## src/rtl/puf_resp_gen_pkg.sv

```systemverilog
// Shared types and helpers for the PUF response generator.
package puf_resp_gen_pkg;

    typedef enum logic [2:0] {
        ST_IDLE,
        ST_MEAS,
        ST_GAP,
        ST_CMP,
        ST_OUT
    } state_t;

    // Width of the measurement index: two measurements per response bit.
    function automatic int chal_width(input int n_bits);
        return $clog2(2 * n_bits);
    endfunction

endpackage

```

## src/rtl/puf_timeout_cnt.sv

```systemverilog
// Measurement watchdog: counts cycles while running, flags the last allowed cycle.
module puf_timeout_cnt #(
    parameter int TIMEOUT = 1024
) (
    input  logic clk,
    input  logic rst,
    input  logic i_clr,
    input  logic i_run,
    output logic o_expired
);

    localparam int W = $clog2(TIMEOUT + 1);
    localparam logic [W-1:0] LAST = W'(TIMEOUT - 1);

    logic [W-1:0] cnt;

    // Cycle counter, held at zero whenever the owner is not measuring.
    always_ff @(posedge clk) begin
        // NOTE: sequential state uses non-blocking assignments so every flop
        // samples the pre-edge values regardless of statement order.
        if (rst || i_clr) begin
            cnt <= '0;
        end else if (i_run && (cnt != LAST)) begin
            cnt <= cnt + 1'b1;
        end
    end

    // Expiry lands on the TIMEOUT-th running cycle.
    assign o_expired = i_run && (cnt == LAST);

endmodule

```

## src/rtl/puf_resp_gen.sv

```systemverilog
// PUF response generator: measures ring-oscillator counts in pairs and packs
// one comparison bit per pair into a response word.
module puf_resp_gen
    import puf_resp_gen_pkg::*;
#(
    parameter int  CNT_BIT_SIZE = 5,
    parameter int  N_BITS       = 8,
    parameter int  GAP          = 2,
    parameter int  TIMEOUT      = 1024,
    localparam int CW           = chal_width(N_BITS)
) (
    input  logic                    clk,
    input  logic                    rst,
    input  logic                    i_start,
    input  logic                    i_puf_valid,
    input  logic [CNT_BIT_SIZE-1:0] i_puf_count,
    output logic                    o_puf_en,
    output logic [CW-1:0]           o_challenge,
    output logic [N_BITS-1:0]       o_resp,
    output logic                    o_resp_valid,
    input  logic                    i_resp_ready,
    output logic                    o_busy,
    output logic                    o_err,
    output logic                    o_tie
);

    localparam int GW = $clog2(GAP + 1);
    localparam logic [GW-1:0] GAP_LAST = GW'(GAP - 1);
    localparam logic [CW-1:0] LAST_IDX = CW'(2 * N_BITS - 1);

    state_t                  state_q;
    state_t                  state_d;
    logic [CNT_BIT_SIZE-1:0] reg_a;
    logic [CNT_BIT_SIZE-1:0] reg_b;
    logic                    valid_q;
    logic                    valid_edge;
    logic [GW-1:0]           gap_cnt;
    logic                    gap_done;
    logic                    expired;

    assign valid_edge = i_puf_valid && !valid_q;
    assign gap_done   = (gap_cnt == GAP_LAST);

    puf_timeout_cnt #(
        .TIMEOUT (TIMEOUT)
    ) u_timeout (
        .clk       (clk),
        .rst       (rst),
        .i_clr     (state_q != ST_MEAS),
        .i_run     (state_q == ST_MEAS),
        .o_expired (expired)
    );

    // State register.
    always_ff @(posedge clk) begin
        if (rst) state_q <= ST_IDLE;
        else     state_q <= state_d;
    end

    // Next-state decode.
    always_comb begin
        // NOTE: default first so every path assigns state_d and no latch forms.
        state_d = state_q;
        case (state_q)
            ST_IDLE: if (i_start) state_d = ST_MEAS;
            ST_MEAS: begin
                if (valid_edge)   state_d = ST_GAP;
                else if (expired) state_d = ST_IDLE;
            end
            ST_GAP:  if (gap_done) state_d = o_challenge[0] ? ST_CMP : ST_MEAS;
            ST_CMP:  state_d = (o_challenge == LAST_IDX) ? ST_OUT : ST_MEAS;
            ST_OUT:  if (i_resp_ready) state_d = ST_IDLE;
            default: state_d = ST_IDLE;
        endcase
    end

    // Gap length counter, restarted on every GAP entry.
    always_ff @(posedge clk) begin
        if (rst || (state_q != ST_GAP)) gap_cnt <= '0;
        else if (!gap_done)             gap_cnt <= gap_cnt + 1'b1;
    end

    // Measurement capture, index stepping, bit compare and status flags.
    always_ff @(posedge clk) begin
        if (rst) begin
            o_challenge <= '0;
            o_resp      <= '0;
            o_err       <= 1'b0;
            o_tie       <= 1'b0;
            reg_a       <= '0;
            reg_b       <= '0;
            valid_q     <= 1'b0;
        end else begin
            valid_q <= i_puf_valid;
            case (state_q)
                ST_IDLE: begin
                    if (i_start) begin
                        o_challenge <= '0;
                        o_resp      <= '0;
                        o_err       <= 1'b0;
                        o_tie       <= 1'b0;
                    end
                end
                ST_MEAS: begin
                    if (valid_edge) begin
                        if (o_challenge[0]) reg_b <= i_puf_count;
                        else                reg_a <= i_puf_count;
                    end else if (expired) begin
                        o_err <= 1'b1;
                    end
                end
                ST_GAP: begin
                    if (gap_done && !o_challenge[0]) o_challenge <= o_challenge + 1'b1;
                end
                ST_CMP: begin
                    // Shift right so pair k settles at bit k after the last pair.
                    o_resp <= {(reg_a > reg_b), o_resp[N_BITS-1:1]};
                    if (reg_a == reg_b) o_tie <= 1'b1;
                    if (o_challenge != LAST_IDX) o_challenge <= o_challenge + 1'b1;
                end
                default: ;
            endcase
        end
    end

    // State-decoded outputs, registered from the next state so they align with it.
    always_ff @(posedge clk) begin
        if (rst) begin
            o_puf_en     <= 1'b0;
            o_busy       <= 1'b0;
            o_resp_valid <= 1'b0;
        end else begin
            o_puf_en     <= (state_d == ST_MEAS);
            o_busy       <= (state_d != ST_IDLE);
            o_resp_valid <= (state_d == ST_OUT);
        end
    end

endmodule

```

## config.mk

```make
export PLATFORM = ihp-sg13g2
export DESIGN_NAME = puf_resp_gen
export DESIGN_NICKNAME = d
export VERILOG_FILES = /design/src/rtl/puf_resp_gen_pkg.sv /design/src/rtl/puf_timeout_cnt.sv /design/src/rtl/puf_resp_gen.sv
export SDC_FILE = /design/constraint.sdc
export NUM_CORES = 1
export LEC_CHECK = 0
export BUFFER_PORTS_ARGS = -buffer_cell sg13g2_buf_4
export CORE_ASPECT_RATIO = 1.25
export CORE_MARGIN = 30
export CORE_UTILIZATION = 38
export DETAILED_ROUTE_END_ITERATION = 10
export GPL_TIMING_DRIVEN = 1
export PLACE_DENSITY = 0.64
export SLEW_MARGIN = 20
export SYNTH_ARGS = -nofsm -noshare
export SYNTH_HDL_FRONTEND = slang
export SYNTH_SLANG_ARGS = --single-unit
```

## constraint.sdc

```tcl
create_clock -name clk -period 1.3 [get_ports clk]
set_clock_uncertainty 0.2 [all_clocks]
set_input_delay 0.195 -clock clk [delete_from_list [all_inputs] [get_ports clk]]
set_output_delay 0.195 -clock clk [all_outputs]
set_load 0.05 [all_outputs]
```

After elaboration in Yosys (flattened, before gate mapping) --
Index checks and enable logic that the tools add are counted.
Operators by class: add/subtract/negate cells 3, order comparisons 1, eq/ne operators 20, muxes and demuxes 20, bitwise logic cells 1, reduce and logical (&&, ||, !) cells 19
Operator list (number):
- $mux 3 | 6
- $pmux 8 s2 | 1
- $pmux 3 s5 | 1
- $mux 4 | 3
- $ne 2x2->1 const B | 6
- $pmux 4 s3 | 1
- $add 11x1->11 const B | 1
- $eq 11x10->1 const B | 1
- $ne 11x10->1 const B | 1
- $reduce_and 3->1 | 3
- $mux 8 | 1
- $reduce_and 4->1 | 2
- $eq 3x1->1 const B | 2
- $eq 3x2->1 const B | 2
- $eq 3x3->1 const B | 2
- $reduce_bool 3->1 | 2
- $eq 5x5->1 | 1
- $gt 5x5->1 | 1
- $add 4x1->4 const B | 1
- $eq 4x4->1 const B | 1
- $logic_and 1x1->1 | 4
- $mux 1 | 4
- $ne 4x4->1 const B | 1
- $pmux 1 s2 | 2
- 11 further kinds | 14
Storage, ports and cells: register bits after elaboration 44, bits of input ports 10, output and inout port bits 17

Logic depth before layout (Yosys ltp) --
Gate-level depths: netlist of the first run.
depth after elaboration 6, mapped depth 7

Modules after synthesis --
A second synthesis of the first run with hierarchy kept.
Unflattened totals: cell total of the unflattened synthesis 243, area, all modules 4076.9 µm²
By module, submodules not included:
- puf_resp_gen | times used 1, cells an instance 178, area each 2997.3 µm², seq. area each 1567.6 µm²
- puf_timeout_cnt | times used 1, cells an instance 65, area each 1079.6 µm², seq. area each 538.9 µm²

Worst setup path before layout of the first run --
OpenSTA, ideal clock, no wires.
kind register to register, start point register state_q[2], end point register o_challenge[1], data arrival time 1082 ps, setup slack -105 ps, stages on the path, launching flop included 7, period minus slack after synthesis 1405 ps, cell sequence dfrbpq_1 nand2b_1 buf_4 nor2_1 a221oi_1 nor2b_1 o21ai_1
Between the ends: cells in the longest elaborated chain, start to end 3
Ends and longest elaborated chain:
- from (decl) | line puf_resp_gen.sv:31 | state_t state_q;
- from (signal assigned) | line puf_resp_gen.sv:57 | else state_q <= state_d;
- $eq 3x2->1 / $logic_not 3->1 (equally long branches) | line puf_resp_gen.sv:95 | case (state_q)
- $ne 2x2->1 (no line) / $reduce_bool 3->1 (equally long branches)
- $reduce_and 4->1 (no line)
- to (signal assigned) | line puf_resp_gen.sv:113 | if (gap_done && !o_challenge[0]) o_challenge <= o_challenge + 1'b1;
- to (signal assigned) | line puf_resp_gen.sv:119 | if (o_challenge != LAST_IDX) o_challenge <= o_challenge + 1'b1;
- to (decl) | line puf_resp_gen.sv:18 | output logic [CW-1:0] o_challenge,
Parallel ways exist; a longest one is shown, timed or not. A chain may end at the register's enable or synchronous reset.

Worst setup path in the final report of the first run --
start point register state_q[2], end point register reg_a[3]
Between the ends: cells in the longest elaborated chain, start to end 2
Ends and longest elaborated chain:
- $eq 3x1->1 | line puf_resp_gen.sv:95
- $reduce_and 3->1 (no line)
- to (signal assigned) | line puf_resp_gen.sv:107 | else reg_a <= i_puf_count;
- to (decl) | line puf_resp_gen.sv:33 | logic [CNT_BIT_SIZE-1:0] reg_a;
Every way passes these cells.

==> impl_metrics.tcl, run 1 <==
set metrics [dict create \
    portBuffers 26 \
    holdCritPathClass "primary input to register" \
    grt.total_usage_pct 3.85 \
    antenna_found_initial 0 \
    hold_end "state_q[2]$_SDFF_PP0_" \
    yosys.area.top_type_share_pct 53.4 \
    yosysUniqueCellTypes 32 \
    p_leak_nw 335 \
    yosysTopAreaCell "dfrbpq_1" \
    status "complete, no violations" \
    synthMuxAreaShare_pct 0 \
    drt_iter0_drc 61 \
    well_tap_count 0 \
    clk_pin_slew_worst_paths_ns 0.05 \
    pwr-share-seq_pct 69.4 \
    die_area_mm2 0.0263 \
    drive_above_1_share_pct 22.0 \
    synth_compound_area_share_pct 8.91 \
    cp.arrival_ns 1.20 \
    rsz0062_at_grt "yes" \
    clock_sinks 43 \
    power_density_mw_per_mm2 495 \
    globalplace.congestion 0.495 \
    clk_latency_ns 0.23 \
    worst_pin_slew_ns 0.214 \
    grt_max_degree 9 \
    yosysMostFrequentCell "dfrbpq_1" \
    ys_warn_count 1 \
    maxCapViolations 0 \
    synth_common_cells "dfrbpq_1 (43), nor2_1 (25), nand2b_1 (19), nand2_1 (18), a21oi_1 (17)" \
    synth_area_mm2 0.00395 \
    switching_share_pct 16.5 \
    drc 0 \
    finalSetupViolations 0 \
    drtAntennaViolNets 0 \
    ys_ff_latch 43 \
    synthesis.instances 231 \
    cp.depth 6 \
    crit_fanout 6 \
    yosysSeqAreaShare_pct 53.4 \
    chipWidth_um 151 \
    num_vias 1842 \
    die_h_um 174 \
    p_int_mw 2.19 \
    worstSetupPathType "register to register" \
    first_global_vias 1882 \
    clk_path_buf_depth 2 \
    r2r_end "reg_a[3]$_SDFFE_PP0P_" \
    ios 27 \
    worstRegToRegCells 6 \
    routed_wl_um 7220 \
    slew_headroom_pct 91.5 \
    drv_fanout 0 \
    power.net_switching_uw 433 \
    htree_num_levels 3 \
    rows 30 \
    fmax_mhz 773 \
    start_util_pct 38.4 \
    end_kind "register" \
    synth_xor_area_share_pct 3.31 \
    critPathTopFamily "simple AND/OR/NAND/NOR gates" \
    crit_path_top_delay_cell "nor2b_2" \
    dr.pass1.iters 4 \
    drv_slew 0 \
    core-area_mm2 0.0103 \
    via_per_inst 5.07 \
    period_needed_ns 1.29 \
    nets 368 \
    reg2reg_setup_slack_ns 0.007 \
    yosys.area_share.simple_pct 29.6 \
    finalCritPeriodShare_pct 99.5 \
    vdd_drop_max_uv 4800 \
    worst_slack_ns 0.00650 \
    synth.avg_cell_area_um2 17.1 \
    cp-start-kind "register" \
    multi_input_area_mm2 0.00171 \
    synth.top_cells.by_area "dfrbpq_1 (53%), nor2_1 (4.6%), nand2b_1 (4.4%)" \
    grt_pass1_wl_um 11300 \
    seqCellArea_mm2 0.00212 \
    cts_tree "done" \
    hp-start "i_resp_ready" \
    worstPathCellList "nand2b_2 -> nor4_2 -> nor2b_2 -> buf_8 -> nand2b_1 -> a21oi_2" \
    wl_per_cell_um 19.9 \
    synth_comb_area_leader "simple AND/OR/NAND/NOR gates" \
    worst-path-buf-inv 1 \
    fin_setup_tns_ns 0 \
    syn_to_final_growth_pct 34.4 \
    cpPeakStageDelay_ns 0.21 \
    min_delay_path_depth 4 \
    numCtsBuffers 9 \
    cts_root_buf "buf_4" \
    dp_hpwl_um 5490 \
    antennaDiodeCount 0 \
    final-hold-violation-count 0 \
    gr-total-overflow 0 \
    place_ws_ns -0.0124 \
    r2r-start "state_q[2]$_SDFF_PP0_" \
    combPwrFrac_pct 7.9 \
    nFillCells 620 \
    synth_flop_cell "dfrbpq_1" \
    required_ns 1.21 \
    p_clk_share_pct 22.6 \
]
==> placed cells by master (no fill, tap or decap), drive strengths merged, types with 7 or more instances in the layout <==
| master | synthesis | final |
|---|---|---|
| a21oi | 17 | 17 |
| tiehi | 1 | 43 |
| buf | 7 | 85 |
| nand4 | 7 | 7 |
| and2 | 9 | 9 |
| nor4 | 7 | 7 |
| dfrbpq | 43 | 43 |
| a22oi | 8 | 8 |
| inv | 9 | 14 |
| nand3 | 9 | 9 |
| nor2 | 28 | 28 |
| nand2b | 20 | 20 |
| nor3 | 8 | 8 |
| nand2 | 19 | 19 |
| xor2 | 9 | 9 |
| dlygate4sd3 | 0 | 7 |
| nor2b | 11 | 11 |
==> power groups by stage <==
| stage | combinational, mW | clock, mW | sequential [mW] |
|---|---|---|---|
| 2_1_floorplan | 0.109 | 0 | 1.86 |
| 3_3_place_gp | 0.172 | 0 | 1.85 |
| 3_5_place_dp | 0.171 | 0 | 1.85 |
| 4_1_cts | 0.187 | 0.620 | 1.82 |
| 5_1_grt | 0.227 | 0.669 | 1.82 |
| 6_report | 0.208 | 0.595 | 1.82 |
==> worst max path at each step <==
| stage | from | to | slack (ns) |
|---|---|---|---|
| 3_3_place_gp | state_q[1]$_SDFF_PP0_ | o_challenge[1]$_SDFFE_PP0P_ | 0.01 |
| 5_1_grt | state_q[2]$_SDFF_PP0_ | reg_a[3]$_SDFFE_PP0P_ | -0.04 |
| 6_report | state_q[2]$_SDFF_PP0_ | reg_a[3]$_SDFFE_PP0P_ | 0.007 |
| 2_1_floorplan | state_q[2]$_SDFF_PP0_ | o_challenge[1]$_SDFFE_PP0P_ | 0.001 |
| 4_1_cts | state_q[1]$_SDFF_PP0_ | o_challenge[1]$_SDFFE_PP0P_ | 0.0005 |
| 3_5_place_dp | state_q[1]$_SDFF_PP0_ | reg_b[3]$_SDFFE_PP0P_ | -0.01 |
==> tightest hold or removal path: stages <==
cell,delay (ns)
buf_4,0.06
nand3b_1,0.07
nand2b_1,0.07
and2_1,0.08
==> through the flow <==
step           hold slack [ns]  util [%]  cell area (um2)  cells  total power [mW]
3_3_place_gp            0.0752      46.4             4780    329              2.02
3_5_place_dp            0.0807      46.4             4780    329              2.02
4_1_cts                 0.0751      49.4             5080    354              2.63
6_report                0.0852      51.6             5310    363              2.63
5_1_grt                 0.0966      51.6             5310    363              2.72
2_1_floorplan           0.0650         -             4260    273              1.97
==> layer usage <==
layer	global-route usage (%)	up-vias	routed length, um	part of all wire [%]
Metal5	0	-	0	0
Metal4	0	0	166	2.3
Metal3	5.86	17	2920	40
Metal2	9.91	784	4130	57
Metal1	-	1041	-	-
==> final cells by class <==
cell class | instances | share of cell area (%)
clock buffer | 11 | 2.74
tie | 43 | 5.88
clock inverter | 5 | 0.513
sequential | 43 | 40.0
inverter | 9 | 0.923
multi-input combinational | 171 | 32.2
timing repair buffer | 81 | 17.7
==> what timing repair did <==
action | in CTS | in global routing
resized for setup | 3 | 32
pin swaps | 2 | 19
hold buffers | 7 | 0
endpoints found under the hold margin | 12 | 0
setup endpoints to repair | 8 | 28
setup buffers | 2 | 9
==> state kept, by name (all words and copies together), names as in the netlist <==
register / cells
o_tie: 1
o_puf_en: 1
o_err: 1
o_resp: 8
o_busy: 1
valid_q: 1
state_q: 3
o_challenge: 4
reg_b: 5
gap_cnt: 2
reg_a: 5
u_timeout.cnt: 11
==> cells by family (layout without fill, tap and decap cells) <==
family                 after synthesis  after routing
other                                1             43
buffers and inverters               16            106
XOR/XNOR                             9              9
flip-flops                          43             43
AND/OR/NAND/NOR                    127            127
AO/OA/AOI/OAI                       35             35
No activity file was read; power rests on OpenSTA's default activity.
==> inputs of run 2 (changes only) <==
--- a/config.mk
+++ b/config.mk
@@ -11,7 +11,6 @@
 export CORE_UTILIZATION = 38
 export DETAILED_ROUTE_END_ITERATION = 10
 export GPL_TIMING_DRIVEN = 1
-export PLACE_DENSITY = 0.64
 export SLEW_MARGIN = 20
 export SYNTH_ARGS = -nofsm -noshare
 export SYNTH_HDL_FRONTEND = slang
==> run 2 against run 1 <==
Against the previous run: first-iteration DRC count is 26% higher; via count grew 2.1%; utilization shrank 0.62 points; largest cell class unchanged.
==> impl_metrics.tcl, run 2 (synthesis results as in run 1) <==
set metrics [dict create \
    crit_fanout 4 \
    p_leak_nw 340 \
    hold_end "o_err$_SDFFE_PP0P_" \
    slew_headroom_pct 92.5 \
    fmax_mhz 808 \
    antenna_found_initial 0 \
    chipWidth_um 151 \
    grt_max_degree 9 \
    routed_wl_um 7090 \
    num_vias 1881 \
    numCtsBuffers 9 \
    cp-start-kind "register" \
    numPlacedInstances 331 \
    final-hold-violation-count 0 \
    cp.arrival_ns 1.13 \
    whs_ns 0.0952 \
    gr-total-overflow 0 \
    drive_above_1_share_pct 19.6 \
    vdd_drop_max_uv 3970 \
    holdCritPathClass "register to register" \
    end_kind "register" \
    nets 369 \
    r2r-start "state_q[2]$_SDFF_PP0_" \
    fin_setup_tns_ns 0 \
    antennaDiodeCount 0 \
    cpPeakStageDelay_ns 0.19 \
    rows 30 \
    rsz0062_at_grt "yes" \
    dr.pass1.iters 4 \
    power_density_mw_per_mm2 494 \
    clk_latency_ns 0.23 \
    maxCapViolations 0 \
    r2r_end "u_timeout.cnt[5]$_SDFFE_PP0P_" \
    final_common_cell "tiehi" \
    drv_fanout 0 \
    worstRegToRegCells 6 \
    globalplace.congestion 0.493 \
    grt_pass1_wl_um 11300 \
    drc 0 \
    period_needed_ns 1.24 \
    portBuffers 26 \
    reg2reg_setup_slack_ns 0.06 \
    cts_tree "done" \
    finalSetupViolations 0 \
    largestRegisters "u_timeout.cnt (11), o_resp (8)" \
    grt.total_usage_pct 3.86 \
    largest_reg_flops 11 \
    min_delay_path_depth 2 \
    start_util_pct 38.4 \
    worstSetupPathType "register to register" \
    clk_path_buf_depth 2 \
    drt_iter0_drc 77 \
    htree_num_levels 3 \
    cts_root_buf "buf_4" \
    well_tap_count 0 \
    hp-start "o_err$_SDFFE_PP0P_" \
    dp_hpwl_um 5450 \
    via_per_inst 5.20 \
    top_register "u_timeout.cnt" \
    finalCritPeriodShare_pct 95.2 \
    drtAntennaViolNets 0 \
    wl_per_cell_um 19.6 \
    clk_pin_slew_worst_paths_ns 0.05 \
    first_global_vias 1840 \
    crit_path_top_delay_cell "dfrbpq_2" \
    core-area_mm2 0.0103 \
    worstPathCellList "nand2b_2 -> buf_2 -> nor3_2 -> nand4_1 -> xor2_1 -> nor2_1" \
    ios 27 \
    layout_common_cells "tiehi (43), buf_1 (39), dfrbpq_1 (38), buf_4 (35), nor2_1 (23)" \
    syn_to_final_growth_pct 32.8 \
    worst_pin_slew_ns 0.187 \
    fin_cells 362 \
    die_area_mm2 0.0263 \
    finish.utilization_pct 51.0 \
    required_ns 1.20 \
    clock_sinks 43 \
    drv_slew 0 \
    die_h_um 174 \
    status "complete, no violations" \
]
run 2: cell types whose count changed in the layout (fill, tap and decap cells not counted), moves of 2 or more:
| cell | delta |
|---|---|
| dfrbpq_1 | +5 |
| nor2b_2 | -3 |
| nor2b_1 | +3 |
| dfrbpq_2 | -5 |
| buf_8 | -2 |
run 2: power breakdown:
group          internal (mW)  switching, mW
Sequential              1.81         0.0102
Combinational         0.0866          0.110
Clock                  0.266          0.304
Total                   2.17          0.425
run 2: per-layer routing:
metal   track usage, %  vias up  part of all wire [%]  routed length [um]
Metal3            5.73       34                    40                2840
Metal1               -     1052                     -                   -
Metal4               0        0                   2.3                 166
Metal2            10.1      795                    58                4090
Metal5               0        -                     0                   0
run 2: final cells by class:
type / instances / area (um2)
fillers: 607 / 5050
flip-flops and latches: 43 / 2120
multi-input cells: 171 / 1700
repair buffers: 82 / 909
tie cells: 43 / 312
clock buffers: 9 / 131
inverters: 9 / 49.0
clock inverters: 5 / 27.2
run 2: critical path, delay by kind of cell, from the launching register on:
kind	cells	cell delay, ns
AND/OR/NAND/NOR	4	0.48
flip-flops	1	0.19
buffers and inverters	1	0.10
XOR/XNOR	1	0.13
run 2: what timing repair did:
action,4_1_cts,5_1_grt
hold buffers,7,0
hold endpoints to repair,12,0
endpoints found under the setup margin,1,31
setup buffers,4,6
gates cloned,0,0
pin swaps,1,14
resized for setup,1,20
run 2: metrics by stage:
stage	instance area [um2]	power (mW)	setup WS, ns
floorplan	4260	1.97	0.00110
global placement	4800	2.01	0.0394
detailed placement	4800	2.01	0.00840
CTS	5110	2.61	0.0149
global route	5240	2.68	-0.0224
finish	5240	2.59	0.0620
run 2: worst max path at each step:
stage | start | end | depth (start not counted)
after floorplan | state_q[2]$_SDFF_PP0_ | o_challenge[1]$_SDFFE_PP0P_ | 6
after global placement | state_q[2]$_SDFF_PP0_ | u_timeout.cnt[3]$_SDFFE_PP0P_ | 5
after detailed placement | state_q[2]$_SDFF_PP0_ | reg_a[3]$_SDFFE_PP0P_ | 6
after CTS | state_q[2]$_SDFF_PP0_ | reg_a[3]$_SDFFE_PP0P_ | 6
after global routing | state_q[2]$_SDFF_PP0_ | u_timeout.cnt[5]$_SDFFE_PP0P_ | 6
final | state_q[2]$_SDFF_PP0_ | u_timeout.cnt[5]$_SDFFE_PP0P_ | 6
==> inputs of run 3 (changes only) <==
--- a/config.mk
+++ b/config.mk
@@ -5,6 +5,7 @@
 export SDC_FILE = /design/constraint.sdc
 export NUM_CORES = 1
 export LEC_CHECK = 0
+export ABC_CLOCK_PERIOD_IN_PS = 1400
 export BUFFER_PORTS_ARGS = -buffer_cell sg13g2_buf_4
 export CORE_ASPECT_RATIO = 1.25
 export CORE_MARGIN = 30
==> constraint.sdc (replaced) <==
create_clock -name clk -period 1.4 [get_ports clk]
set_clock_uncertainty 0.2 [all_clocks]
set_input_delay 0.21 -clock clk [delete_from_list [all_inputs] [get_ports clk]]
set_output_delay 0.21 -clock clk [all_outputs]
set_load 0.05 [all_outputs]
==> run 3 against run 2 <==
Against the previous run: sequential cell count did not move; clock power fell by 8.9%; clock-buffer cell count did not move; first-iteration DRC count fell by 17%; sequential power fell by 7%; fmax fell by 5.5%; via count fell by 5.1%; critical path type unchanged; largest power group unchanged; highest routed layer unchanged; cell count fell by 7.7%.
==> impl_metrics.tcl, run 3 (synthesis results as in run 1) <==
set metrics [dict create \
    status "complete, no violations" \
    largest_reg_flops 11 \
    drive_above_1_share_pct 15.9 \
    clk_path_buf_depth 2 \
    drv_slew 0 \
    htree_num_levels 3 \
    clk_pin_slew_worst_paths_ns 0.04 \
    wl_metal4_um 124 \
    worstSetupPathType "register to register" \
    num_vias 1785 \
    rows 30 \
    gr-total-overflow 0 \
    drv_fanout 0 \
    layout_common_cells "tiehi (43), dfrbpq_1 (41), buf_4 (37), nor2_1 (24)" \
    finalPower_mw 2.38 \
    multi_input_area_mm2 0.00166 \
    clk_latency_ns 0.23 \
    numCtsBuffers 9 \
    vdd_drop_max_uv 2760 \
    globalplace.congestion 0.499 \
    start_util_pct 38.4 \
    antennaDiodeCount 0 \
    crit_fanout 6 \
    clock_sinks 43 \
    required_ns 1.30 \
    grt_pass1_wl_um 10700 \
    dr_wl_metal3_um 2890 \
    routed_wl_um 6710 \
    cts_tree "done" \
    final-hold-violation-count 0 \
    syn_to_final_growth_pct 25.6 \
    finalCritPeriodShare_pct 93.6 \
    hp-start "rst" \
    power_density_mw_per_mm2 480 \
    ios 27 \
    drtAntennaViolNets 0 \
    grt_max_degree 9 \
    end_kind "register" \
    antenna_found_initial 0 \
    drt_iter0_drc 64 \
    seqCellArea_mm2 0.00211 \
    grt.total_usage_pct 3.71 \
    fmax_mhz 763 \
    cp-startpoint "o_challenge[1]$_SDFFE_PP0P_" \
    nFillCells 625 \
    die_area_mm2 0.0263 \
    dp_hpwl_um 5350 \
    wl_per_cell_um 20.1 \
    p_leak_nw 352 \
    via_per_inst 5.34 \
    fin_setup_tns_ns 0 \
    worst_pin_slew_ns 0.196 \
    die_h_um 174 \
    dr.pass1.iters 4 \
    final_common_cell "tiehi" \
    wirelength_metal2_um 3700 \
    cp.arrival_ns 1.21 \
    holdCritPathClass "primary input to register" \
    first_global_vias 1794 \
    cts_root_buf "buf_4" \
    cp-start-kind "register" \
    core-area_mm2 0.0103 \
    slew_headroom_pct 92.2 \
    period_needed_ns 1.31 \
    rsz0062_at_grt "no" \
    chipWidth_um 151 \
    drc 0 \
    top_register "u_timeout.cnt" \
    largestRegisters "u_timeout.cnt (11), o_resp (8)" \
    maxCapViolations 0 \
    finalSetupViolations 0 \
    nets 341 \
    well_tap_count 0 \
    portBuffers 26 \
    r2r-start "o_challenge[1]$_SDFFE_PP0P_" \
]
run 3: changes by cell type in the layout (fill, tap and decap cells not counted), sizes merged:
cell,change
dlygate4sd3,-1
buf,-27
run 3: worst max-delay path: stages, from the launching register on:
cell	delay, ns
dfrbpq_1	0.23
and3_1	0.19
and4_2	0.21
a221oi_1	0.04
buf_1	0.13
nand2b_1	0.10
a21oi_1	0.08
run 3: layer usage:
metal / vias to the layer above / track usage (%) / share of wire [%]
Metal5: - / 0 / 0
Metal1: 989 / - / -
Metal3: 30 / 5.82 / 43
Metal4: 0 / 0 / 1.8
Metal2: 766 / 9.35 / 55
run 3: layout make-up:
class,count,area share (%)
tie,43,6.30
clock inverter,5,0.549
inverter,9,0.988
timing repair buffer,54,13.5
clock buffer,9,2.64
multi-input combinational,171,33.5
sequential,43,42.6
run 3: power breakdown:
group | switching [mW] | internal [mW]
sequential | 0.0107 | 1.68
clock | 0.273 | 0.247
combinational | 0.0949 | 0.0710
run 3: path summary, 6_finish.rpt:
| check | to | slack, ns | cells past startpoint |
|---|---|---|---|
| max | o_challenge[0]$_SDFFE_PP0P_ | 0.09 | 6 |
| min | u_timeout.cnt[9]$_SDFFE_PP0P_ | 0.02 | 4 |
| max reg2reg | o_challenge[0]$_SDFFE_PP0P_ | 0.09 | 6 |
| min reg2reg | gap_cnt[1]$_SDFFE_PP0N_ | 0.09 | 2 |
run 3: through the flow:
step | cell area (um2) | hold WS, ns | cells | util [%] | setup WS [ns]
2_1_floorplan | 4250 | 0.0650 | 273 | - | 0.0412
3_3_place_gp | 4670 | 0.0778 | 312 | 45.4 | 0.0846
3_5_place_dp | 4670 | 0.0858 | 312 | 45.4 | 0.0661
4_1_cts | 4920 | 0.0146 | 332 | 47.8 | 0.0482
5_1_grt | 4960 | 0.0180 | 334 | 48.2 | 0.00619
6_report | 4960 | 0.0247 | 334 | 48.2 | 0.0893
run 3: timing repair:
action | CTS | global route
setup buffers | 0 | 2
setup endpoints to repair | 0 | 13
resized for setup | 0 | 3
endpoints found under the hold margin | 11 | 0
hold buffers | 6 | 0
